<file path="src/rtl/instr_fetch.sv">
// Instruction fetch unit: a PC register feeding a two-entry in-order buffer.
// Redirects flush the buffer, and an out-of-range redirect target sets a sticky fault.
module instr_fetch #(
    parameter int         MEM_DEPTH = 32,
    parameter logic [7:0] RESET_PC  = 8'h00
) (
    input  logic       clk,
    input  logic       clear,
    output logic [7:0] address,
    input  logic [7:0] instruction,
    input  logic       halt,
    input  logic       redirect,
    input  logic [7:0] redirect_target,
    output logic       out_valid,
    input  logic       out_ready,
    output logic [7:0] out_instruction,
    output logic [7:0] out_pc,
    output logic       fault
);

    localparam logic [8:0] DEPTH   = 9'(MEM_DEPTH);
    localparam logic [7:0] LAST_PC = 8'(MEM_DEPTH - 1);

    logic [7:0] pc;
    logic [7:0] tail_instruction;
    logic [7:0] tail_pc;
    logic [1:0] count;
    logic       pop;
    logic       push;
    logic       target_ok;

    assign address   = pc;
    assign out_valid = (count != 2'd0);
    assign pop       = out_valid && out_ready;
    assign push      = !halt && !redirect && !fault && ((count < 2'd2) || pop);
    assign target_ok = {1'b0, redirect_target} < DEPTH;

    always_ff @(posedge clk) begin
        if (clear) begin
            pc    <= RESET_PC;
            fault <= 1'b0;
        end else if (redirect) begin
            if (target_ok) begin
                pc <= redirect_target;
            end else begin
                fault <= 1'b1;
            end
        end else if (push) begin
            pc <= (pc == LAST_PC) ? 8'h00 : pc + 8'd1;
        end
    end

    // Head lives in the output registers; the tail slot only fills when the head is occupied.
    always_ff @(posedge clk) begin
        if (clear) begin
            count            <= 2'd0;
            out_instruction  <= 8'h00;
            out_pc           <= 8'h00;
            tail_instruction <= 8'h00;
            tail_pc          <= 8'h00;
        end else if (redirect) begin
            count <= 2'd0;
        end else begin
            case ({push, pop})
                2'b10: begin
                    if (count == 2'd0) begin
                        out_instruction <= instruction;
                        out_pc          <= pc;
                    end else begin
                        tail_instruction <= instruction;
                        tail_pc          <= pc;
                    end
                    count <= count + 2'd1;
                end
                2'b01: begin
                    if (count == 2'd2) begin
                        out_instruction <= tail_instruction;
                        out_pc          <= tail_pc;
                    end
                    count <= count - 2'd1;
                end
                2'b11: begin
                    if (count == 2'd1) begin
                        out_instruction <= instruction;
                        out_pc          <= pc;
                    end else begin
                        out_instruction  <= tail_instruction;
                        out_pc           <= tail_pc;
                        tail_instruction <= instruction;
                        tail_pc          <= pc;
                    end
                end
                default: begin
                end
            endcase
        end
    end

endmodule

</file>
<file path="config.mk">
export PLATFORM = asap7
export DESIGN_NAME = instr_fetch
export DESIGN_NICKNAME = d
export VERILOG_FILES = /design/src/rtl/instr_fetch.sv
export SDC_FILE = /design/constraint.sdc
export NUM_CORES = 1
export LEC_CHECK = 0
export ABC_CLOCK_PERIOD_IN_PS = 175
export BUFFER_PORTS_ARGS = -buffer_cell BUFx2_ASAP7_75t_R
export CAP_MARGIN = 20
export CORE_ASPECT_RATIO = 0.9
export CORE_MARGIN = 3
export CORE_UTILIZATION = 39
export CORNER = BC
export CTS_CLUSTER_SIZE = 30
export DETAILED_ROUTE_END_ITERATION = 10
export PLACE_DENSITY_LB_ADDON = 0.25
export SLEW_MARGIN = 20
export SYNTH_ARGS = -nofsm -noshare
export SYNTH_HDL_FRONTEND = slang
export SYNTH_SLANG_ARGS = --single-unit
</file>
<file path="constraint.sdc">
# times in ps, capacitances in fF
create_clock -name clk -period 175 [get_ports clk]
set_input_delay 17.5 -clock clk [delete_from_list [all_inputs] [get_ports clk]]
set_output_delay 17.5 -clock clk [all_outputs]
set_load 0.5 [all_outputs]
</file>
==> flow_summary.ini, run 1 <==
[sta]
fin_crit_ps = 173.4
clock_skew_ps = 3.497
fin_crit_sh_pct = 99.10
setup_viol = 0
rsz0062_at_grt = yes
max_freq_ghz = 5.766
slew_headroom_pct = 84.85
slew_viol_final = 0
worst_pin_slew_ps = 48.48
whs_ps = 2.657
hold_viol = 0

[synthesis]
mappedNetlistNets = 286
yosys_warnings = 1
ys_ff_latch = 43
synth_cell_types = 35
synth.avg_cell_area_um2 = 0.1256
syn_inst = 265
ys_seq_area_share_pct = 37.67
ys_async_sr_fraction_pct = 0
syn_area_um2 = 33.29
ys.flop_type = DFFHQNx1

[pwr]
p_per_area_nw_per_um2 = 19160
pwr-share-seq_pct = 49.7
leakagePower_nw = 26.36
irDropWorstVdd_v = 0.005095
power.net_switching_mw = 0.2114
clkPwrFrac_pct = 34.3
swShare_pct = 27.03
combPwrFrac_pct = 15.9
p_int_mw = 0.5707

[setup_path]
max_stage_delay_ps = 53
critical_path_class = flop to flop
cp_slowest_cell = DFFHQNx2
end_kind = flop
crit_buf_inv = 1
required_ps = 210
arrival_ps = 208
cp_max_fo = 20
cp_cell_sequence = OA21x2 -> OR5x1 -> BUFx6f -> NAND2x1 -> OA211x2
crit_family = flip-flops
timing.reg2reg.setup_slack_ps = 2
startpoint_type = flop

[clocking]
numCtsBuffers = 5
cts_buffer_depth = 2
clk_latency_ps = 42
clkTransAtPathRegs_ps = 32
clock_sinks = 43
htreeDepth = 2
cts-root-buf = BUFx2
cts_tree = built

[final_layout]
drive_gt1_share_pct = 41.27
areaGrowthSynthToFinish_pct = 22.65
multiInputGateArea_um2 = 16.90
finish.utilization_pct = 50.46
final_cell_mix = BUFx2 (62), INVx1 (45), DFFHQNx1 (42)
final_common_cell = BUFx2
nNetsFinal = 352
regArea_um2 = 12.55
fin_cells = 394
antenna_cells = 0
nFillCells = 460
final_cell_area_um2 = 40.82

[floorplanning]
die_x_um = 15.74
die_h_um = 14.76
start_util_pct = 41.14
die_area_um2 = 232.4
coreArea_um2 = 80.90
ioPinCount = 47
rows = 31

[drt]
drc = 0
totalWireLength_um = 820
wl_per_cell_um = 2.081
dr_total_vias = 2599
ant_nets = 0
via_per_inst = 6.596
drt_iter0_markers = 52
firstDrtPassIters = 2

[grt]
grt_start_max_net_pins = 21
grt_usage_pct = 4.137
grt_pass1_wl_mm = 1.222
gr-total-overflow = 0
first_global_vias = 2328

[job]
drv_cap = 0

[place]
globalplace.congestion = 0.5072
place_inst = 369
placed_area_um2 = 38.17
hpwl_um = 574.1
io_buffer_count = 46

[worst_hold_path]
hold_path.class = input pin to flop

[outcome]
status = finished clean
==> sequential cells by signal, indices dropped and copies added, names as in the netlist <==
register          flops
tail_instruction      8
out_instruction       8
fault                 1
out_pc                8
address               8
count                 2
tail_pc               8
==> worst register-to-register path, stage delays in order, from the launching register on <==
cell      delay (ps)
DFFHQNx2          53
OA21x2            21
OR5x1             36
BUFx6f            24
NAND2x1           13
OA211x2           20
==> stage by stage <==
step	total power [mW]	setup WS (ps)	setup TNS [ps]
global placement	0.5177	-0.8685	-3.103
CTS	0.7870	0.09878	0
global route	0.8032	-3.894	-26.39
detailed placement	0.5182	-4.450	-36.98
finish	0.7821	1.580	0
floorplan	0.4852	-1.694	-20.89
==> final cells by class <==
cell class / count / area share (%)
clock inverters: 2 / 0.5000
inverters: 48 / 5.429
clock buffers: 6 / 1.964
multi-input cells: 156 / 41.39
flip-flops and latches: 43 / 30.75
repair buffers: 77 / 15.54
well taps: 62 / 4.429
==> worst paths after layout <==
check,start,end,cells after the start
min reg2reg,out_instruction[2],out_instruction[2],2
max,count[0],tail_instruction[6],5
max reg2reg,count[0],tail_instruction[6],5
min,redirect_target[3],address[3],3
==> metal layers <==
| layer | vias up | global-route usage (%) | wire [µm] |
|---|---|---|---|
| M1 | 1070 | - | - |
| M2 | 1349 | 9.103 | 321 |
| M3 | 150 | 7.351 | 354 |
| M4 | 28 | 2.580 | 110 |
| M5 | 2 | 1.201 | 34 |
| M6 | 0 | 0 | 0 |
| M7 | - | 0 | 0 |
==> power by group through the flow <==
stage               registers [mW]  clock network, mW  logic, mW
finish                       0.389              0.269      0.124
global route                 0.390              0.281      0.132
CTS                          0.389              0.274      0.124
detailed placement           0.404                  0      0.114
global placement             0.404                  0      0.114
floorplan                    0.405                  0     0.0800
==> Yosys cell counts, types with 3 or more instances <==
library cell,n,area [µm²]
AO32x2,10,1.312
DFFHQNx1,43,12.54
NAND2x2,3,0.4374
AND4x1,3,0.3062
NOR2x1,7,0.6124
AOI221x1,3,0.6124
OA211x2,17,1.983
AO32x1,8,0.9331
AOI21x1,3,0.3499
INVx1,46,2.012
AO22x1,3,0.3937
BUFx2,8,0.5832
OR2x2,4,0.3499
OR3x1,20,1.750
BUFx6f,7,1.021
BUFx3,5,0.4374
OAI21x1,3,0.3499
AND2x2,4,0.3499
AO21x1,25,2.187
NAND2x1,17,1.487
OR4x1,9,0.9185
==> kinds of logic (layout without fill, tap and decap cells) <==
group                  count (synthesis)  after routing  synth area share [%]
AO/OA/AOI/OAI                         79             80                 27.60
buffers and inverters                 69            133                 13.45
AND/OR/NAND/NOR                       74             76                 21.29
flip-flops                            43             43                 37.67
==> timing repair <==
item                                    CTS  global route
setup buffers                             3             0
gates cloned                              2             1
gates resized for setup                   1             6
hold endpoints to repair                 14             0
endpoints found under the setup margin   17            22
hold buffers                             11             0
pin swaps                                 3             6
Power figures use the tool's default switching activity.
==> run 2, diff against run 1 <==
--- a/config.mk
+++ b/config.mk
@@ -5,7 +5,7 @@
 export SDC_FILE = /design/constraint.sdc
 export NUM_CORES = 1
 export LEC_CHECK = 0
-export ABC_CLOCK_PERIOD_IN_PS = 175
+export ABC_CLOCK_PERIOD_IN_PS = 170
 export BUFFER_PORTS_ARGS = -buffer_cell BUFx2_ASAP7_75t_R
 export CAP_MARGIN = 20
 export CORE_ASPECT_RATIO = 0.9
==> constraint.sdc (replaced) <==
# times in ps, capacitances in fF
create_clock -name clk -period 170 [get_ports clk]
set_input_delay 17 -clock clk [delete_from_list [all_inputs] [get_ports clk]]
set_output_delay 17 -clock clk [all_outputs]
set_load 0.5 [all_outputs]
==> run 2 against run 1 <==
The run now ends with negative setup slack unresolved. Fmax grew 1.1%. Critical path depth unchanged. Core utilization up 0.92 points. Largest power group unchanged.
==> flow_summary.ini, run 2 (synthesis gave the netlist of run 1 again) <==
[outcome]
status = finished, violations left
violations = negative setup slack

[sta]
fin_crit_sh_pct = 100.9
rsz0062_at_grt = yes
worst_pin_slew_ps = 51.56
clock_skew_ps = 3.798
slew_headroom_pct = 83.89
hold_viol = 0
slew_viol_final = 0
fin_ws_ps = -1.556
max_freq_ghz = 5.829
fin_crit_ps = 171.6
setup_viol = 8

[grt]
grt_start_max_net_pins = 17
grt_usage_pct = 4.152
first_global_vias = 2416
grt_pass1_wl_mm = 1.238
gr-total-overflow = 0

[clocking]
cts_tree = built
htreeDepth = 2
cts_buffer_depth = 2
clk_latency_ps = 41
cts-root-buf = BUFx2
numCtsBuffers = 5
clkTransAtPathRegs_ps = 31
clock_sinks = 43

[pwr]
leakagePower_nw = 27.26
irDropWorstVdd_v = 0.008446
p_total_mw = 0.9038
p_per_area_nw_per_um2 = 21740

[setup_path]
crit_family = flip-flops
cp_cell_sequence = OA21x2 -> OR5x1 -> BUFx6f -> NAND2x1 -> OA211x2
crit_buf_inv = 1
max_stage_delay_ps = 51
startpoint_type = flop
critical_path_class = flop to flop
arrival_ps = 204
cp_max_fo = 12
end_kind = flop
cp_slowest_cell = DFFHQNx2
required_ps = 202

[final_layout]
antenna_cells = 0
regArea_um2 = 12.55
areaGrowthSynthToFinish_pct = 24.88
finish.utilization_pct = 51.38
nNetsFinal = 354
final_common_cell = BUFx2
nFillCells = 449
final_cell_mix = BUFx2 (60), INVx1 (45), DFFHQNx1 (42)
multiInputGateArea_um2 = 16.88
drive_gt1_share_pct = 41.32

[floorplanning]
die_x_um = 15.74
die_area_um2 = 232.4
ioPinCount = 47
start_util_pct = 41.14
rows = 31
coreArea_um2 = 80.90
die_h_um = 14.76

[drt]
route.m3.wl_um = 343
wl_m2_um = 318
totalWireLength_um = 803
via_per_inst = 6.548
firstDrtPassIters = 4
ant_nets = 0
wl_m4_um = 106
drt_iter0_markers = 34
wl_per_cell_um = 2.028
drc = 0
dr_total_vias = 2593

[job]
drv_cap = 0

[place]
hpwl_um = 587.4
globalplace.congestion = 0.5127
io_buffer_count = 46

[worst_hold_path]
hold_path.class = input pin to flop
==> run 2: changes by cell type in the layout (fill, tap and decap cells not counted) <==
cell	before	now
BUFx2	62	60
BUFx6f	7	9
INVx5	3	1
BUFx24	1	2
BUFx12	0	1
AND4x2	3	2
BUFx3	12	15
BUFx4f	1	0
AND4x1	2	3
==> run 2: worst paths after layout <==
path,startpoint,endpoint,depth (start not counted),slack [ps]
max,count[0],tail_pc[5],5,-2
min,clear,address[5],3,3
max reg2reg,count[0],tail_pc[5],5,-2
min reg2reg,out_instruction[3],out_instruction[3],2,45
==> run 2: layout make-up <==
cell class / count / area share, %
inverters: 48 / 5.331
clock buffers: 8 / 3.543
well taps: 62 / 4.349
repair buffers: 79 / 15.96
flip-flops and latches: 43 / 30.20
multi-input cells: 156 / 40.62
==> run 2: metrics by stage <==
step                      TNS [ps]  hold slack [ps]  cell area (µm²)  setup WS, ps  std cells
final                       -6.729            2.803            41.57        -1.556        396
after detailed placement    -78.94            38.19            38.58        -7.335        373
after global placement      -59.48            37.86            38.58        -6.180        373
after floorplan             -90.89            24.78            33.68        -6.694        265
after CTS                   -6.971            1.603            41.45        -1.297        396
after global routing        -94.56            1.946            41.57        -6.380        396
==> run 2: per-layer routing <==
layer | vias up | GRT usage [%] | share of wire, %
M1 | 1074 | - | -
M5 | 0 | 1.167 | 4.2
M7 | - | 0 | 0
M3 | 146 | 7.677 | 43
M6 | 0 | 0 | 0
M4 | 26 | 2.496 | 13
M2 | 1347 | 8.920 | 40
==> run 2: worst min-delay path: stages <==
cell and delay, ps:
BUFx2 11, BUFx3 18, AOI211x1 9
==> run 2: what timing repair did <==
item,4_1_cts,5_1_grt
setup buffers,2,0
pin swaps,5,13
endpoints found under the hold margin,10,0
gates cloned,3,0
gates resized for setup,2,5
hold buffers,10,0
endpoints found under the setup margin,24,32
==> run 2: report_power, final <==
group | internal [mW] | switching [mW] | total (mW)
logic | 0.0647 | 0.0649 | 0.130
clock network | 0.237 | 0.137 | 0.374
registers | 0.395 | 0.00541 | 0.400
==> run 3, diff against run 2 <==
--- a/config.mk
+++ b/config.mk
@@ -8,9 +8,9 @@
 export ABC_CLOCK_PERIOD_IN_PS = 170
 export BUFFER_PORTS_ARGS = -buffer_cell BUFx2_ASAP7_75t_R
 export CAP_MARGIN = 20
-export CORE_ASPECT_RATIO = 0.9
+export CORE_ASPECT_RATIO = 0.7
 export CORE_MARGIN = 3
-export CORE_UTILIZATION = 39
+export CORE_UTILIZATION = 25
 export CORNER = BC
 export CTS_CLUSTER_SIZE = 30
 export DETAILED_ROUTE_END_ITERATION = 10
==> run 3 against run 2 <==
Via count increased by 5.7%. Sequential cell count unchanged. Cell count increased by 1.8%. Clock skew decreased by 0.96 ps. Non-clock buffer count increased by 1. The flow still finishes with violations (negative setup slack). Register-to-register slack got worse by 2 ps. Largest cell class unchanged. Global-route usage decreased by 0.74 points. Core utilization decreased by 18 points. Critical path type unchanged. Final area about the same. Hold slack got worse by 0.33 ps. Fmax decreased by 1.4%. Critical endpoint is now tail_instruction[1].
==> flow_summary.ini, run 3 (synthesis gave the netlist of run 1 again) <==
[clocking]
cts_tree = built
clkTransAtPathRegs_ps = 19
cts-root-buf = BUFx4
clock_sinks = 43
numCtsBuffers = 5
htreeDepth = 2
clk_latency_ps = 43
cts_buffer_depth = 2

[setup_path]
critical_path_class = flop to flop
r2r-start = count[1]
r2r_cells = 5
end_kind = flop
crit_family = simple AND/OR/NAND/NOR gates
timing.reg2reg.setup_slack_ps = -4
cp_slowest_cell = DFFHQNx1
cp_max_fo = 12
max_stage_delay_ps = 49
arrival_ps = 210
r2r-end = tail_instruction[1]
startpoint_type = flop
crit_buf_inv = 1
required_ps = 206
cp_cell_sequence = OA21x2 -> OR5x2 -> BUFx6f -> NAND2x1 -> OA211x2

[floorplanning]
rows = 34
coreArea_um2 = 125.9
start_util_pct = 26.44
die_area_um2 = 309.8
die_h_um = 15.65
ioPinCount = 47
die_x_um = 19.79

[outcome]
violations = negative setup slack
status = finished, violations left

[final_layout]
drive_gt1_share_pct = 42.09
fin_cells = 403
nNetsFinal = 355
final_cell_area_um2 = 41.55
nFillCells = 638
areaGrowthSynthToFinish_pct = 24.84
antenna_cells = 0
final_cell_mix = BUFx2 (57), INVx1 (46), DFFHQNx1 (42)
final_common_cell = BUFx2

[grt]
grt_usage_pct = 3.417
grt_start_max_net_pins = 17
grt_pass1_wl_mm = 1.342
gr-total-overflow = 0
first_global_vias = 2463

[drt]
drc = 0
dr_total_vias = 2742
wl_per_cell_um = 2.266
firstDrtPassIters = 4
via_per_inst = 6.804
drt_iter0_markers = 82
ant_nets = 0
totalWireLength_um = 913

[pwr]
irDropWorstVdd_v = 0.004722
p_per_area_nw_per_um2 = 20700
leakagePower_nw = 26.86

[sta]
rsz0062_at_grt = yes
fin_crit_sh_pct = 102.4
slew_headroom_pct = 83.27
worst_pin_slew_ps = 53.53
max_freq_ghz = 5.747
slew_viol_final = 0
whs_ps = 2.471
fin_crit_ps = 174.0
hold_viol = 0
fin_ws_ps = -4.019
clock_skew_ps = 2.842
setup_viol = 21

[worst_hold_path]
worstHoldStart = redirect_target[1]
hold_path_end = address[1]
hold_path.class = input pin to flop
min_path_cells = 3

[place]
io_buffer_count = 46
place_inst = 380
placed_area_um2 = 38.72
globalplace.congestion = 0.5188
hpwl_um = 675.5

[job]
drv_cap = 0
[run 3: changes by cell type in the layout (fill, tap and decap cells not counted), sizes merged]
| cell | change |
|---|---|
| BUF | +1 |
| OR4 | -1 |
| NAND2 | +1 |
[run 3: metrics by stage]
step,setup slack [ps],power (mW),TNS [ps],utilization [%]
after floorplan,-6.694,0.4998,-90.89,-
after global placement,-7.823,0.5368,-108.7,30.76
after detailed placement,-11.43,0.5375,-179.5,30.76
after CTS,-0.9124,0.8625,-2.438,32.61
after global routing,-8.114,0.8812,-152.0,33.00
final,-4.019,0.8603,-54.35,33.00
[run 3: worst max path at each step]
stage | from | end | slack, ps | cells after the start
after floorplan | count[0] | tail_pc[2] | -7 | 6
after global placement | count[1] | out_pc[7] | -8 | 5
after detailed placement | count[1] | out_pc[7] | -11 | 5
after CTS | count[1] | tail_pc[4] | -0.9 | 5
after global routing | count[1] | tail_pc[5] | -8 | 5
final | count[1] | tail_instruction[1] | -4 | 5
[run 3: routing by layer]
metal | global-route usage, % | share of wire [%] | wire [µm]
M2 | 8.299 | 47 | 432
M3 | 5.508 | 39 | 355
M4 | 2.093 | 10 | 95
M5 | 0.8892 | 3.3 | 30
M6 | 0 | 0 | 0
M7 | 0 | 0 | 0
[run 3: what timing repair did]
item	CTS	global route
setup buffers	0	1
pin swaps	3	8
cloned	2	2
endpoints found under the hold margin	12	0
resized for setup	2	3
endpoints found under the setup margin	22	28
hold buffers	10	0
[run 3: layout make-up]
| cell class | count | area, µm² | area share, % |
|---|---|---|---|
| inverters | 48 | 2.172 | 5.228 |
| well taps | 68 | 1.983 | 4.772 |
| multi-input cells | 156 | 17.06 | 41.05 |
| repair buffers | 80 | 6.532 | 15.72 |
| clock buffers | 8 | 1.254 | 3.018 |
| flip-flops and latches | 43 | 12.55 | 30.21 |
[run 3: power by group]
group | internal (mW) | switching [mW]
registers | 0.395 | 0.00539
logic | 0.0640 | 0.0674
clock network | 0.196 | 0.133
total | 0.654 | 0.206
[run 3: worst reg2reg max path: stages (launching register included)]
cell and delay (ps):
DFFHQNx1 49, OA21x2 19, OR5x2 46, BUFx6f 22, NAND2x1 11, OA211x2 20
